==> config.mk <==
export PLATFORM = ihp-sg13g2
export DESIGN_NAME = quad_step_decoder_flat
export DESIGN_NICKNAME = d
export VERILOG_FILES = /design/src/rtl/quad_step_decoder_pkg.sv /design/src/rtl/quad_step_decoder_if.sv /design/src/rtl/quad_step_decoder_sync_filter.sv /design/src/rtl/quad_step_decoder.sv /design/src/flat_wrapper.sv
export SDC_FILE = /design/constraint.sdc
export NUM_CORES = 1
export LEC_CHECK = 0
export ABC_AREA = 1
export BUFFER_PORTS_ARGS = -buffer_cell sg13g2_buf_4
export CAP_MARGIN = 10
export CELL_PAD_IN_SITES_DETAIL_PLACEMENT = 0
export CELL_PAD_IN_SITES_GLOBAL_PLACEMENT = 1
export CORE_MARGIN = 24
export CORE_UTILIZATION = 40
export CTS_CLUSTER_DIAMETER = 50
export DETAILED_ROUTE_END_ITERATION = 10
export HOLD_SLACK_MARGIN = 0.05
export PLACE_DENSITY = 0.83
export SLEW_MARGIN = 20
export SYNTH_ARGS = -nofsm -noshare
export SYNTH_HDL_FRONTEND = slang
export SYNTH_SLANG_ARGS = --single-unit
==> constraint.sdc <==
create_clock -name clk -period 1 [get_ports clk]
set_input_delay 0.2 -clock clk [delete_from_list [all_inputs] [get_ports clk]]
set_output_delay 0.2 -clock clk [all_outputs]
set_load 0.02 [all_outputs]
==> src/rtl/quad_step_decoder_pkg.sv <==
// Purpose : shared Gray-code state constants, direction encoding and transition helpers
//           for the quadrature step decoder.
// Latency : n/a (types and pure functions only).
// Backpressure: n/a.
package quad_pkg;

  // Encoder state is {A,B}.
  typedef logic [1:0] qstate_t;

  localparam qstate_t ST_00 = 2'b00;
  localparam qstate_t ST_10 = 2'b10;
  localparam qstate_t ST_11 = 2'b11;
  localparam qstate_t ST_01 = 2'b01;

  localparam logic DIR_UP   = 1'b1;
  localparam logic DIR_DOWN = 1'b0;

  // Forward rotation: 00 -> 10 -> 11 -> 01 -> 00.
  function automatic logic is_up(input qstate_t prev, input qstate_t cur);
    logic r;
    r = 1'b0;
    case (prev)
      ST_00:   r = (cur == ST_10);
      ST_10:   r = (cur == ST_11);
      ST_11:   r = (cur == ST_01);
      ST_01:   r = (cur == ST_00);
      default: r = 1'b0;
    endcase
    return r;
  endfunction

  // Reverse rotation is a forward step with the endpoints swapped.
  function automatic logic is_down(input qstate_t prev, input qstate_t cur);
    return is_up(cur, prev);
  endfunction

endpackage

==> src/rtl/quad_step_decoder_if.sv <==
// Purpose : encoder-side bundle of the quadrature step decoder (raw A/B in, step/dir/err out).
// Latency : n/a (wiring only).
// Backpressure: none; outputs are pulses/levels with no ready.
//   master : encoder/consumer side, drives enc_a/enc_b, observes step, up_down, err, err_cnt
//   slave  : decoder side, consumes enc_a/enc_b, drives the decoded outputs
interface quad_step_decoder_if #(
  parameter int ERR_W = 8
);
  logic             enc_a;
  logic             enc_b;
  logic             step;
  logic             up_down;
  logic             err;
  logic [ERR_W-1:0] err_cnt;

  modport master (output enc_a, output enc_b,
                  input step, input up_down, input err, input err_cnt);
  modport slave  (input enc_a, input enc_b,
                  output step, output up_down, output err, output err_cnt);
endinterface

==> src/rtl/quad_step_decoder_sync_filter.sv <==
// Purpose : 2-flop synchroniser plus stability filter for one raw encoder channel.
// Latency : a held raw change sampled at edge k reaches filt at edge k+1+FILT_CYCLES.
// Backpressure: none.
//   clk, reset : clock and synchronous active-high reset
//   raw        : asynchronous input channel
//   load       : when high, filt follows the synchronised value directly (settle window)
//   filt       : filtered channel value
module sync_filter #(
  parameter int FILT_CYCLES = 4
) (
  input  logic clk,
  input  logic reset,
  input  logic raw,
  input  logic load,
  output logic filt
);

  localparam int CW = $clog2(FILT_CYCLES + 1);
  localparam logic [CW-1:0] CNT_LAST = CW'(FILT_CYCLES - 1);

  logic          sync_1;
  logic          sync_2;
  logic [CW-1:0] cnt;

  always_ff @(posedge clk) begin
    if (reset) begin
      sync_1 <= 1'b0;
      sync_2 <= 1'b0;
      filt   <= 1'b0;
      cnt    <= '0;
    end else begin
      sync_1 <= raw;
      sync_2 <= sync_1;
      if (load) begin
        filt <= sync_2;
        cnt  <= '0;
      end else if (sync_2 != filt) begin
        // Must disagree for FILT_CYCLES consecutive edges before the change is accepted.
        if (cnt == CNT_LAST) begin
          filt <= sync_2;
          cnt  <= '0;
        end else begin
          cnt <= cnt + 1'b1;
        end
      end else begin
        // A return to agreement discards any pending change.
        cnt <= '0;
      end
    end
  end

endmodule

==> src/rtl/quad_step_decoder.sv <==
// Purpose : quadrature A/B to step pulse + direction, with glitch filtering and illegal-jump counting.
// Latency : FILT_CYCLES+3 edges from raw edge sample to step/err pulse.
// Backpressure: none; step/err are single-cycle pulses the counter must take when presented.
//   clk, reset : clock and synchronous active-high reset
//   bus        : slave side of quad_step_decoder_if (enc_a/enc_b in; step, up_down, err, err_cnt out)
module quad_step_decoder
  import quad_pkg::*;
#(
  parameter int FILT_CYCLES = 4,
  parameter int X4          = 1,
  parameter int ERR_W       = 8
) (
  input logic                clk,
  input logic                reset,
  quad_step_decoder_if.slave bus
);

  localparam int SW = $clog2(FILT_CYCLES + 3);
  localparam logic [SW-1:0] SETTLE_LAST = SW'(FILT_CYCLES + 1);

  logic [SW-1:0]    settle_cnt;
  logic             primed;
  logic             a_f;
  logic             b_f;
  qstate_t          prev;
  qstate_t          cur;
  logic             step_r;
  logic             up_down_r;
  logic             err_r;
  logic [ERR_W-1:0] err_cnt_r;

  sync_filter #(.FILT_CYCLES(FILT_CYCLES)) u_filt_a (
    .clk   (clk),
    .reset (reset),
    .raw   (bus.enc_a),
    .load  (!primed),
    .filt  (a_f)
  );

  sync_filter #(.FILT_CYCLES(FILT_CYCLES)) u_filt_b (
    .clk   (clk),
    .reset (reset),
    .raw   (bus.enc_b),
    .load  (!primed),
    .filt  (b_f)
  );

  assign cur = {a_f, b_f};

  // Settle window: filters track the synchronisers directly so an encoder resting at a
  // non-00 position after reset is adopted silently instead of looking like a jump.
  always_ff @(posedge clk) begin
    if (reset) begin
      settle_cnt <= '0;
      primed     <= 1'b0;
    end else if (!primed) begin
      if (settle_cnt == SETTLE_LAST) begin
        primed <= 1'b1;
      end else begin
        settle_cnt <= settle_cnt + 1'b1;
      end
    end
  end

  always_ff @(posedge clk) begin
    if (reset) begin
      prev      <= ST_00;
      step_r    <= 1'b0;
      err_r     <= 1'b0;
      up_down_r <= DIR_UP;
      err_cnt_r <= '0;
    end else begin
      prev   <= cur;
      step_r <= 1'b0;
      err_r  <= 1'b0;
      if (primed) begin
        if (is_up(prev, cur)) begin
          up_down_r <= DIR_UP;
          // In x1 mode only the arrival at 00 counts; direction still tracks every edge.
          step_r    <= (X4 != 0) || (cur == ST_00);
        end else if (is_down(prev, cur)) begin
          up_down_r <= DIR_DOWN;
          step_r    <= (X4 != 0) || (cur == ST_00);
        end else if ((prev ^ cur) == 2'b11) begin
          err_r <= 1'b1;
          if (err_cnt_r != '1) begin
            err_cnt_r <= err_cnt_r + 1'b1;
          end
        end
      end
    end
  end

  assign bus.step    = step_r;
  assign bus.up_down = up_down_r;
  assign bus.err     = err_r;
  assign bus.err_cnt = err_cnt_r;

endmodule

==> src/flat_wrapper.sv <==
// flat-port wrapper written by rule: the top's interface ports become plain ports
module quad_step_decoder_flat import quad_pkg::*;
#(
  parameter int FILT_CYCLES = 4,
  parameter int X4          = 1,
  parameter int ERR_W       = 8
)
  (clk, reset, bus_enc_a, bus_enc_b, bus_step, bus_up_down, bus_err, bus_err_cnt);
  quad_step_decoder_if #(.ERR_W(ERR_W)) bus_i ();
  input logic clk;
  input logic reset;
  input wire logic [$bits(bus_i.enc_a)-1:0] bus_enc_a;
  input wire logic [$bits(bus_i.enc_b)-1:0] bus_enc_b;
  output wire logic [$bits(bus_i.step)-1:0] bus_step;
  output wire logic [$bits(bus_i.up_down)-1:0] bus_up_down;
  output wire logic [$bits(bus_i.err)-1:0] bus_err;
  output wire logic [$bits(bus_i.err_cnt)-1:0] bus_err_cnt;
  assign bus_i.enc_a = bus_enc_a;
  assign bus_i.enc_b = bus_enc_b;
  assign bus_step = bus_i.step;
  assign bus_up_down = bus_i.up_down;
  assign bus_err = bus_i.err;
  assign bus_err_cnt = bus_i.err_cnt;
  quad_step_decoder #(.FILT_CYCLES(FILT_CYCLES), .X4(X4), .ERR_W(ERR_W)) u_core (.clk(clk), .reset(reset), .bus(bus_i));
endmodule
==> results of run 1 <==
final timing paths:
path	start	endpoint	depth (start not counted)
worst max-delay path	u_core.bus.err_cnt[0]	u_core.bus.err_cnt[0]	7
worst min-delay path	bus_enc_b	u_core.u_filt_b.sync_1	2
worst max register to register	u_core.bus.err_cnt[0]	u_core.bus.err_cnt[0]	7
worst min register to register	u_core.u_filt_b.sync_1	u_core.u_filt_b.sync_2	1
where the power goes:
group	internal [mW]	switching [mW]	total, mW
Clock	0.359	0.274	0.633
Combinational	0.0297	0.0436	0.0733
Sequential	1.59	0.00885	1.60
placed cells by master (no fill, tap or decap), drive strengths merged:
cell / synthesis / final
buf: 3 / 46
tiehi: 1 / 29
dfrbpq: 29 / 29
a21oi: 15 / 15
nand2: 15 / 15
inv: 12 / 15
nor2b: 11 / 11
nor2: 9 / 9
nor3: 9 / 9
nand3: 7 / 7
xnor2: 6 / 6
o21ai: 5 / 5
xor2: 4 / 4
and2: 4 / 4
a21o: 2 / 2
nand4: 1 / 1
nor4: 1 / 1
stage by stage:
step / setup slack (ns) / util, %
after CTS: 0.00483 / 55.4
after floorplan: 0.0150 / -
after global routing: -0.117 / 56.0
after global placement: 0.0729 / 52.3
final: -0.00431 / 56.0
after detailed placement: 0.0133 / 52.3
final cells by class:
class / instances / area, µm²
Tie cell: 29 / 210
Inverter: 12 / 74.4
Multi-Input combinational cell: 89 / 851
Clock buffer: 11 / 145
Fill cell: 304 / 2430
Timing Repair Buffer: 35 / 367
Clock inverter: 3 / 16.3
Sequential cell: 29 / 1430
metal layers:
metal | vias to the layer above | global-route usage [%] | routed length, µm
Metal1 | 584 | - | -
Metal2 | 422 | 10.7 | 2320
Metal3 | 27 | 4.97 | 1330
Metal4 | 0 | 0 | 148
Metal5 | - | 0 | 0
registers in the layout (all words and copies together) (netlist names), 2 cells and up:
name,cells
u_core.bus.err_cnt,8
u_core.prev,2
u_core.settle_cnt,3
u_core.u_filt_a.cnt,3
u_core.u_filt_b.cnt,3
cells by family (layout without fill, tap and decap cells):
kind of cell	count (synthesis)	count (layout)	synth area share (%)
simple gates	57	57	20.8
flops	29	29	59.7
compound gates	22	22	8.70
buf+inv	15	61	4.35
xor+xnor	10	10	6.10
other cells	1	29	0.305
worst max-delay path, cell delays in order, from the launching register on:
cell and delay (ns):
sg13g2_dfrbpq_2 0.19, sg13g2_nand3_1 0.11, sg13g2_nor3_2 0.11, sg13g2_nand4_1 0.15
sg13g2_buf_4 0.13, sg13g2_buf_1 0.08, sg13g2_a21oi_1 0.08, sg13g2_nor2b_1 0.04
timing repair:
action	in CTS	in global routing
endpoints found under the setup margin	1	7
gates cloned	0	0
resized for setup	0	2
setup buffers	1	4
pin swaps	0	2
==> flow_results.xml, run 1 <==
<?xml version="1.0" encoding="UTF-8"?>
<metrics>
  <group name="cts">
    <metric name="clockRootBuffer" unit="">sg13g2_buf_4</metric>
    <metric name="max-clock-path-buffers" unit="">2</metric>
    <metric name="numClockSinks" unit="">29</metric>
    <metric name="tritoncts" unit="">built</metric>
    <metric name="cts-buffers-inserted" unit="">9</metric>
    <metric name="clkTransAtPathRegs" unit="ns">0.04</metric>
    <metric name="cts_htree_levels" unit="">3</metric>
    <metric name="holdBufCountCts" unit="">0</metric>
    <metric name="clk_latency" unit="ns">0.21</metric>
  </group>
  <group name="global_route">
    <metric name="antenna_violations_before_repair" unit="">0</metric>
    <metric name="grt_use_total" unit="%">3.75</metric>
    <metric name="maximum_number_of_pins_on_one_net_before_global_route_repair" unit="">9</metric>
    <metric name="first_pass_grt_wire_length" unit="µm">6370</metric>
    <metric name="first_global_vias" unit="">1044</metric>
    <metric name="overflow" unit="">0</metric>
  </group>
  <group name="floorplanning">
    <metric name="die_width" unit="µm">125</metric>
    <metric name="tap_cells" unit="">0</metric>
    <metric name="coreArea" unit="µm²">5520</metric>
    <metric name="die_h" unit="µm">125</metric>
    <metric name="effective_utilization_at_floorplan" unit="%">43.1</metric>
    <metric name="floorplan.die_area" unit="µm²">15700</metric>
    <metric name="placementRows" unit="">19</metric>
    <metric name="top_level_ports" unit="">15</metric>
  </group>
  <group name="run_status">
    <metric name="violations" unit="">negative setup slack</metric>
    <metric name="outcome" unit="">complete, but fails checks</metric>
  </group>
  <group name="synthesis">
    <metric name="register_bit_count_reported_by_yosys" unit="">29</metric>
    <metric name="mappedNetlistArea" unit="µm²">2380</metric>
    <metric name="yosys_warn_count" unit="">1</metric>
    <metric name="synth_seq_area_share" unit="%">59.7</metric>
    <metric name="synth_commonest_cells" unit="">sg13g2_dfrbpq_1, sg13g2_a21oi_1, sg13g2_nand2_1</metric>
    <metric name="ys_dominant_reg_cell" unit="">sg13g2_dfrbpq_1</metric>
    <metric name="syn-instance-count" unit="">134</metric>
    <metric name="postSynthAreaPerCell" unit="µm²">17.8</metric>
    <metric name="synthDominantAreaCellType" unit="">sg13g2_dfrbpq_1</metric>
    <metric name="synthDistinctLibCells" unit="">23</metric>
    <metric name="yosysMostFrequentCell" unit="">sg13g2_dfrbpq_1</metric>
    <metric name="synth_top_cells_by_area" unit="">sg13g2_dfrbpq_1, sg13g2_a21oi_1, sg13g2_nand2_1, sg13g2_nor2b_1, sg13g2_xnor2_1</metric>
    <metric name="synth_top_cell_area_share" unit="%">59.7</metric>
  </group>
  <group name="sta">
    <metric name="finalCritPeriodShare" unit="%">100</metric>
    <metric name="hold_slack" unit="ns">0.141</metric>
    <metric name="timing_hold_violations_final" unit="">0</metric>
    <metric name="number_of_max_fanout_violations_in_the_final_report" unit="">0</metric>
    <metric name="fin_skew" unit="ns">0.00630</metric>
    <metric name="timing.slew.headroom" unit="%">93.6</metric>
    <metric name="slew_at_the_pin_closest_to_its_max_slew_limit" unit="ns">0.160</metric>
    <metric name="max_clock_freq" unit="MHz">996</metric>
    <metric name="period_needed" unit="ns">1.00</metric>
    <metric name="timing.setup.tns" unit="ns">-0.00431</metric>
    <metric name="worst_slack" unit="ns">-0.00431</metric>
    <metric name="grt_setup_unrepaired" unit="">true</metric>
    <metric name="slew_violations" unit="">0</metric>
    <metric name="setup_viol" unit="">1</metric>
  </group>
  <group name="detailed_routing">
    <metric name="drt_wl_total" unit="µm">3800</metric>
    <metric name="routed_wire_length_per_instance" unit="µm">18.3</metric>
    <metric name="detail-route-antenna-nets" unit="">0</metric>
    <metric name="post_drt_via_cell_ratio" unit="">4.97</metric>
    <metric name="detailedRoute.firstPassIterationCount" unit="">4</metric>
    <metric name="total_drc_errors_in_the_routed_layout" unit="">0</metric>
    <metric name="detail_route.iter0.violations" unit="">40</metric>
    <metric name="routed-via-count" unit="">1033</metric>
  </group>
  <group name="setup_path">
    <metric name="critPathKind" unit="">register to register</metric>
    <metric name="rrSetupSlack" unit="ns">-0.004</metric>
    <metric name="worst_setup_path_start_kind" unit="">register</metric>
    <metric name="timing.critical_path.required" unit="ns">1.10</metric>
    <metric name="critical_path.max_fanout" unit="">7</metric>
    <metric name="worst-endpoint-arrival" unit="ns">1.11</metric>
    <metric name="cp-end-kind" unit="">register</metric>
  </group>
  <group name="min_path">
    <metric name="hold_path.class" unit="">input pin to register</metric>
  </group>
  <group name="place">
    <metric name="dp_hpwl" unit="µm">3050</metric>
    <metric name="placed_cell_area" unit="µm²">2890</metric>
    <metric name="count_of_buffers_from_port_buffering" unit="">14</metric>
    <metric name="gp_congestion" unit="">0.463</metric>
    <metric name="post-place-cells" unit="">189</metric>
  </group>
  <group name="final_layout">
    <metric name="final_cell_count_no_fill" unit="">208</metric>
    <metric name="post-route-cell-area" unit="µm²">3090</metric>
    <metric name="fraction_of_layout_cells_with_a_size_suffix_above_1" unit="%">17.3</metric>
    <metric name="design.final.nets" unit="">209</metric>
    <metric name="antenna_cells_inserted" unit="">0</metric>
    <metric name="flow.area_growth_from_synthesis" unit="%">29.9</metric>
  </group>
  <group name="pwr">
    <metric name="max-vdd-ir-drop" unit="mV">7.49</metric>
    <metric name="leakage" unit="nW">166</metric>
    <metric name="design_power_total" unit="mW">2.31</metric>
    <metric name="pd_cells" unit="nW/µm²">746</metric>
  </group>
  <group name="flow_run">
    <metric name="max_cap_violations" unit="">0</metric>
  </group>
</metrics>
Note: power is estimated with default switching activity, not from simulation.
==> run 2, diff against run 1 <==
Clock period 1 ns to 0.8 ns, I/O delays scaled along.
==> flow_results.xml, run 2 (synthesized netlist as in run 1, its figures left out) <==
<?xml version="1.0" encoding="UTF-8"?>
<metrics>
  <group name="run_status">
    <metric name="outcome" unit="">complete, but fails checks</metric>
    <metric name="violations" unit="">negative setup slack</metric>
  </group>
  <group name="detailed_routing">
    <metric name="detail_route.iter0.violations" unit="">45</metric>
    <metric name="post_drt_via_cell_ratio" unit="">4.68</metric>
    <metric name="total_drc_errors_in_the_routed_layout" unit="">0</metric>
    <metric name="drt_wl_total" unit="µm">3950</metric>
    <metric name="detail-route-antenna-nets" unit="">0</metric>
    <metric name="routed-via-count" unit="">1104</metric>
    <metric name="detailedRoute.firstPassIterationCount" unit="">4</metric>
    <metric name="routed_wire_length_per_instance" unit="µm">16.7</metric>
  </group>
  <group name="pwr">
    <metric name="seq_power_share" unit="%">67.4</metric>
    <metric name="power.switching_fraction" unit="%">15.1</metric>
    <metric name="comb_power_share" unit="%">3.8</metric>
    <metric name="p_clk_share" unit="%">28.8</metric>
    <metric name="leakage" unit="nW">151</metric>
    <metric name="max-vdd-ir-drop" unit="mV">9.69</metric>
    <metric name="power.switching" unit="mW">0.448</metric>
    <metric name="pd_cells" unit="nW/µm²">863</metric>
    <metric name="power.internal" unit="mW">2.52</metric>
  </group>
  <group name="final_layout">
    <metric name="antenna_cells_inserted" unit="">0</metric>
    <metric name="largest_reg_flops" unit="">8</metric>
    <metric name="final_common_cell" unit="">sg13g2_buf_1</metric>
    <metric name="fraction_of_layout_cells_with_a_size_suffix_above_1" unit="%">25.0</metric>
    <metric name="finished_core_util" unit="%">62.3</metric>
    <metric name="flow.area_growth_from_synthesis" unit="%">44.5</metric>
    <metric name="commonest_cells_after_routing_fill_and_taps_aside" unit="">sg13g2_buf_1, sg13g2_tiehi, sg13g2_buf_4, sg13g2_dfrbpq_1</metric>
    <metric name="design.final.nets" unit="">235</metric>
  </group>
  <group name="global_route">
    <metric name="grt_use_total" unit="%">3.78</metric>
    <metric name="antenna_violations_before_repair" unit="">0</metric>
    <metric name="maximum_number_of_pins_on_one_net_before_global_route_repair" unit="">9</metric>
    <metric name="overflow" unit="">0</metric>
    <metric name="first_global_vias" unit="">1159</metric>
    <metric name="first_pass_grt_wire_length" unit="µm">6520</metric>
  </group>
  <group name="sta">
    <metric name="max_clock_freq" unit="MHz">1030</metric>
    <metric name="worst_slack" unit="ns">-0.175</metric>
    <metric name="grt_setup_unrepaired" unit="">true</metric>
    <metric name="timing_hold_violations_final" unit="">0</metric>
    <metric name="slew_at_the_pin_closest_to_its_max_slew_limit" unit="ns">0.168</metric>
    <metric name="setup_viol" unit="">11</metric>
    <metric name="fin_skew" unit="ns">0.00626</metric>
    <metric name="number_of_max_fanout_violations_in_the_final_report" unit="">0</metric>
    <metric name="slew_violations" unit="">0</metric>
    <metric name="timing.slew.headroom" unit="%">93.3</metric>
    <metric name="period_needed" unit="ns">0.975</metric>
    <metric name="finalCritPeriodShare" unit="%">122</metric>
    <metric name="hold_slack" unit="ns">0.0867</metric>
  </group>
  <group name="cts">
    <metric name="clkTransAtPathRegs" unit="ns">0.04</metric>
    <metric name="tritoncts" unit="">built</metric>
    <metric name="cts-buffers-inserted" unit="">9</metric>
    <metric name="holdBufCountCts" unit="">0</metric>
    <metric name="cts_htree_levels" unit="">3</metric>
    <metric name="max-clock-path-buffers" unit="">2</metric>
    <metric name="clockRootBuffer" unit="">sg13g2_buf_4</metric>
    <metric name="clk_latency" unit="ns">0.22</metric>
    <metric name="numClockSinks" unit="">29</metric>
  </group>
  <group name="floorplanning">
    <metric name="placementRows" unit="">19</metric>
    <metric name="effective_utilization_at_floorplan" unit="%">43.1</metric>
    <metric name="top_level_ports" unit="">15</metric>
    <metric name="die_h" unit="µm">125</metric>
    <metric name="coreArea" unit="µm²">5520</metric>
    <metric name="tap_cells" unit="">0</metric>
    <metric name="die_width" unit="µm">125</metric>
    <metric name="floorplan.die_area" unit="µm²">15700</metric>
  </group>
  <group name="setup_path">
    <metric name="timing.critical_path.required" unit="ns">0.89</metric>
    <metric name="timing.critical_path.slowest_stage_cell" unit="">sg13g2_dfrbpq_2</metric>
    <metric name="crit_chain" unit="">nand3_1 &gt; nor3_2 &gt; nand4_1 &gt; buf_4 &gt; nand2_2 &gt; nand2_1 &gt; a21oi_1</metric>
    <metric name="cp-end-kind" unit="">register</metric>
    <metric name="worst_setup_path_start_kind" unit="">register</metric>
    <metric name="worst-endpoint-arrival" unit="ns">1.07</metric>
    <metric name="critical_path.max_fanout" unit="">8</metric>
    <metric name="critPathKind" unit="">register to register</metric>
    <metric name="timing.critical_path.slowest_cell_delay" unit="ns">0.19</metric>
  </group>
  <group name="place">
    <metric name="dp_hpwl" unit="µm">2830</metric>
    <metric name="gp_congestion" unit="">0.468</metric>
    <metric name="count_of_buffers_from_port_buffering" unit="">14</metric>
  </group>
  <group name="flow_run">
    <metric name="max_cap_violations" unit="">0</metric>
  </group>
  <group name="min_path">
    <metric name="hold_path.class" unit="">input pin to register</metric>
  </group>
</metrics>
run 2: power groups by stage:
stage,Clock (mW),Combinational [mW],Sequential [mW]
2_1_floorplan,0,0.0615,2.02
3_3_place_gp,0,0.0912,2.02
3_5_place_dp,0,0.0941,2.02
4_1_cts,0.884,0.101,2.00
5_1_grt,0.979,0.125,2.00
6_report,0.854,0.112,2.00
run 2: path summary, 6_finish.rpt:
| path | cells past startpoint | slack [ns] | startpoint | end |
|---|---|---|---|---|
| worst max-delay path | 7 | -0.18 | u_core.bus.err_cnt[2] | u_core.bus.err_cnt[3] |
| worst min-delay path | 2 | 0.09 | bus_enc_b | u_core.u_filt_b.sync_1 |
| worst max register to register | 7 | -0.18 | u_core.bus.err_cnt[2] | u_core.bus.err_cnt[3] |
| worst min register to register | 1 | 0.27 | u_core.u_filt_b.sync_1 | u_core.u_filt_b.sync_2 |
run 2: critical path: cells and delay by family, from the launching register on:
family | cells | cell delay [ns]
and+or+nand+nor | 5 | 0.46
DFF | 1 | 0.19
AOI/OAI and AO/OA | 1 | 0.07
buffers and inverters | 1 | 0.13
run 2: area by class of cell:
type                    instances  area, µm²
clock inverters                 3       16.3
multi-input cells              89        893
repair buffers                 61        651
fillers                       281       2080
tie cells                      29        210
inverters                      12       72.6
clock buffers                  13        160
flip-flops and latches         29       1430
run 2: metal layers:
| metal | share of wire (%) | wire length, µm | track usage, % | vias up |
|---|---|---|---|---|
| Metal1 | - | - | - | 630 |
| Metal5 | 0 | 0 | 0 | - |
| Metal4 | 2.0 | 79 | 0 | 0 |
| Metal2 | 60 | 2350 | 10.3 | 457 |
| Metal3 | 38 | 1520 | 5.43 | 17 |
run 2: metrics by stage:
step / setup TNS [ns] / setup slack (ns) / cell area [µm²] / std cells / power, mW
finish: -1.30 / -0.175 / 3440 / 236 / 2.97
global route: -2.54 / -0.290 / 3440 / 236 / 3.10
CTS: -1.19 / -0.175 / 3250 / 226 / 2.98
detailed placement: -1.22 / -0.167 / 2990 / 204 / 2.11
global placement: -0.743 / -0.111 / 2990 / 204 / 2.11
floorplan: -1.26 / -0.185 / 2590 / 162 / 2.08
run 2: repair_timing:
action,in CTS,in global routing
setup buffers,6,10
endpoints found under the hold margin,0,0
setup endpoints to repair,19,24
gates resized for setup,10,21
pin swaps,11,11
==> run 3, diff against run 2 <==
Settings changed: ABC_AREA 1 to unset, GPL_ROUTABILITY_DRIVEN set to 0, PLACE_DENSITY 0.83 to 0.82.
==> flow_results.xml, run 3 <==
<?xml version="1.0" encoding="UTF-8"?>
<metrics>
  <group name="setup_path">
    <metric name="critical_path.max_fanout" unit="">6</metric>
    <metric name="worst_setup_path_startpoint" unit="">u_core.u_filt_b.filt</metric>
    <metric name="timing.critical_path.required" unit="ns">0.89</metric>
    <metric name="rrSetupSlack" unit="ns">-0.23</metric>
    <metric name="timing.rr.start" unit="">u_core.u_filt_b.filt</metric>
    <metric name="worst_setup_path_start_kind" unit="">register</metric>
    <metric name="cp-end-kind" unit="">register</metric>
    <metric name="reg2reg_to" unit="">u_core.bus.err_cnt[2]</metric>
    <metric name="critPathKind" unit="">register to register</metric>
    <metric name="worstRegToRegCells" unit="">6</metric>
    <metric name="worst-endpoint-arrival" unit="ns">1.12</metric>
    <metric name="critPathCapture" unit="">u_core.bus.err_cnt[2]</metric>
  </group>
  <group name="synthesis">
    <metric name="synthDominantAreaCellType" unit="">sg13g2_dfrbpq_1</metric>
    <metric name="yosys_warn_count" unit="">1</metric>
    <metric name="yosysMostFrequentCell" unit="">sg13g2_dfrbpq_1</metric>
    <metric name="syn-instance-count" unit="">123</metric>
    <metric name="synth_top_cell_area_share" unit="%">59.7</metric>
    <metric name="synthDistinctLibCells" unit="">24</metric>
    <metric name="synth_seq_area_share" unit="%">59.7</metric>
    <metric name="postSynthAreaPerCell" unit="µm²">19.3</metric>
    <metric name="ys_dominant_reg_cell" unit="">sg13g2_dfrbpq_1</metric>
    <metric name="mappedNetlistArea" unit="µm²">2380</metric>
    <metric name="synth_commonest_cells" unit="">sg13g2_dfrbpq_1, sg13g2_nor2_1, sg13g2_nor2b_1</metric>
    <metric name="synth_top_cells_by_area" unit="">sg13g2_dfrbpq_1, sg13g2_xor2_1, sg13g2_nor2b_1, sg13g2_and4_1, sg13g2_a21oi_1</metric>
    <metric name="register_bit_count_reported_by_yosys" unit="">29</metric>
  </group>
  <group name="sta">
    <metric name="grt_setup_unrepaired" unit="">true</metric>
    <metric name="hold_slack" unit="ns">0.0892</metric>
    <metric name="finalCritPeriodShare" unit="%">129</metric>
    <metric name="timing_hold_violations_final" unit="">0</metric>
    <metric name="number_of_max_fanout_violations_in_the_final_report" unit="">0</metric>
    <metric name="fin_skew" unit="ns">0.00552</metric>
    <metric name="slew_at_the_pin_closest_to_its_max_slew_limit" unit="ns">0.170</metric>
    <metric name="slew_violations" unit="">0</metric>
    <metric name="max_clock_freq" unit="MHz">973</metric>
    <metric name="timing.slew.headroom" unit="%">93.2</metric>
    <metric name="setup_viol" unit="">10</metric>
    <metric name="period_needed" unit="ns">1.03</metric>
    <metric name="worst_slack" unit="ns">-0.228</metric>
  </group>
  <group name="run_status">
    <metric name="outcome" unit="">complete, but fails checks</metric>
    <metric name="violations" unit="">negative setup slack</metric>
  </group>
  <group name="floorplanning">
    <metric name="die_h" unit="µm">125</metric>
    <metric name="coreArea" unit="µm²">5520</metric>
    <metric name="die_width" unit="µm">125</metric>
    <metric name="effective_utilization_at_floorplan" unit="%">43.1</metric>
    <metric name="top_level_ports" unit="">15</metric>
    <metric name="tap_cells" unit="">0</metric>
    <metric name="floorplan.die_area" unit="µm²">15700</metric>
    <metric name="placementRows" unit="">19</metric>
  </group>
  <group name="detailed_routing">
    <metric name="detail_route.iter0.violations" unit="">57</metric>
    <metric name="total_drc_errors_in_the_routed_layout" unit="">0</metric>
    <metric name="routed-wl-metal4" unit="µm">57</metric>
    <metric name="routed-via-count" unit="">1071</metric>
    <metric name="detail-route-antenna-nets" unit="">0</metric>
    <metric name="route.metal3.wl" unit="µm">1660</metric>
    <metric name="post_drt_via_cell_ratio" unit="">4.89</metric>
    <metric name="detailedRoute.firstPassIterationCount" unit="">4</metric>
    <metric name="routed_wire_length_per_instance" unit="µm">18.4</metric>
    <metric name="drt_wl_total" unit="µm">4030</metric>
    <metric name="route.layer.metal2.wl" unit="µm">2320</metric>
  </group>
  <group name="cts">
    <metric name="clk_latency" unit="ns">0.22</metric>
    <metric name="max-clock-path-buffers" unit="">2</metric>
    <metric name="clockRootBuffer" unit="">sg13g2_buf_4</metric>
    <metric name="cts-buffers-inserted" unit="">9</metric>
    <metric name="cts_htree_levels" unit="">3</metric>
    <metric name="clkTransAtPathRegs" unit="ns">0.04</metric>
    <metric name="numClockSinks" unit="">29</metric>
    <metric name="tritoncts" unit="">built</metric>
  </group>
  <group name="final_layout">
    <metric name="flow.area_growth_from_synthesis" unit="%">47.7</metric>
    <metric name="final_common_cell" unit="">sg13g2_tiehi</metric>
    <metric name="largest_reg_flops" unit="">8</metric>
    <metric name="design.final.nets" unit="">218</metric>
    <metric name="finished_core_util" unit="%">63.7</metric>
    <metric name="sequential_standard_cell_area" unit="µm²">1440</metric>
    <metric name="commonest_cells_after_routing_fill_and_taps_aside" unit="">sg13g2_tiehi, sg13g2_buf_1, sg13g2_buf_4</metric>
    <metric name="post-route-cell-area" unit="µm²">3510</metric>
    <metric name="antenna_cells_inserted" unit="">0</metric>
    <metric name="multi_input_area" unit="µm²">951</metric>
    <metric name="fraction_of_layout_cells_with_a_size_suffix_above_1" unit="%">31.1</metric>
    <metric name="n_fill_cell" unit="">275</metric>
  </group>
  <group name="global_route">
    <metric name="maximum_number_of_pins_on_one_net_before_global_route_repair" unit="">9</metric>
    <metric name="first_global_vias" unit="">1046</metric>
    <metric name="overflow" unit="">0</metric>
    <metric name="first_pass_grt_wire_length" unit="µm">6370</metric>
    <metric name="antenna_violations_before_repair" unit="">0</metric>
    <metric name="grt_use_total" unit="%">3.69</metric>
  </group>
  <group name="place">
    <metric name="placed_cell_area" unit="µm²">2950</metric>
    <metric name="count_of_buffers_from_port_buffering" unit="">14</metric>
    <metric name="dp_hpwl" unit="µm">2770</metric>
  </group>
  <group name="pwr">
    <metric name="design_power_total" unit="mW">2.98</metric>
    <metric name="pd_cells" unit="nW/µm²">847</metric>
    <metric name="leakage" unit="nW">151</metric>
    <metric name="max-vdd-ir-drop" unit="mV">14.3</metric>
  </group>
  <group name="min_path">
    <metric name="min_delay_path_depth" unit="">2</metric>
    <metric name="hold_path.class" unit="">input pin to register</metric>
  </group>
  <group name="flow_run">
    <metric name="max_cap_violations" unit="">0</metric>
  </group>
</metrics>
run 3: per-stage QoR:
| stage | setup TNS [ns] | setup WS [ns] | std cells |
|---|---|---|---|
| floorplan | -0.806 | -0.154 | 151 |
| global placement | -1.09 | -0.162 | 188 |
| detailed placement | -1.38 | -0.222 | 188 |
| CTS | -1.36 | -0.183 | 212 |
| global route | -2.20 | -0.274 | 219 |
| finish | -1.44 | -0.228 | 219 |
run 3: how the worst min path moves through the flow:
stage | from | to | slack (ns)
final | bus_enc_a | u_core.u_filt_a.sync_1 | 0.09
after CTS | bus_enc_a | u_core.u_filt_a.sync_1 | 0.08
after global routing | bus_enc_a | u_core.u_filt_a.sync_1 | 0.06
after detailed placement | u_core.u_filt_a.sync_1 | u_core.u_filt_a.sync_2 | 0.25
after floorplan | u_core.u_filt_a.sync_1 | u_core.u_filt_a.sync_2 | 0.25
after global placement | u_core.u_filt_a.sync_1 | u_core.u_filt_a.sync_2 | 0.25
run 3: power breakdown:
part / total, mW / internal, mW / switching (mW)
Clock: 0.844 / 0.478 / 0.366
Combinational: 0.127 / 0.0628 / 0.0646
Sequential: 2.00 / 1.99 / 0.0144
Total: 2.98 / 2.53 / 0.445
run 3: cell families (layout without fill, tap and decap cells):
kind of cell              count (synthesis)  count (layout)  share of synthesized area, %
muxes                                     3               3                          2.36
buffers and inverters                     8              76                          2.82
DFF                                      29              29                          59.7
and+or+nand+nor                          58              58                          22.9
other                                     1              29                         0.305
xor gates and xnor gates                 10              10                          6.10
AOI/OAI and AO/OA                        14              14                          5.80
run 3: cell type report:
class	count	area share [%]
Clock buffer	13	4.55
Multi-Input combinational cell	85	27.1
Sequential cell	29	40.9
Clock inverter	3	0.465
Tie cell	29	5.99
Inverter	4	0.981
Timing Repair Buffer	56	20.0
run 3: worst max-delay path, cell delays in order (launching register included):
cell and delay (ns):
sg13g2_dfrbpq_2 0.19, sg13g2_xor2_1 0.12, sg13g2_and4_2 0.23, sg13g2_buf_8 0.09, sg13g2_buf_1 0.07, sg13g2_and4_1 0.15
sg13g2_nor3_2 0.04
run 3: what timing repair did:
| action | in CTS | in global routing |
|---|---|---|
| cloned | 0 | 0 |
| setup buffers | 10 | 11 |
| hold buffers | 0 | 0 |
| endpoints found under the hold margin | 0 | 0 |
| setup endpoints to repair | 26 | 25 |
| resized for setup | 17 | 34 |
| pin swaps | 16 | 16 |
run 3: per-layer routing:
layer | vias up | part of all wire, % | track usage [%]
Metal1 | 609 | - | -
Metal2 | 443 | 57 | 9.20
Metal3 | 19 | 41 | 5.93
Metal4 | 0 | 1.4 | 0
Metal5 | - | 0 | 0
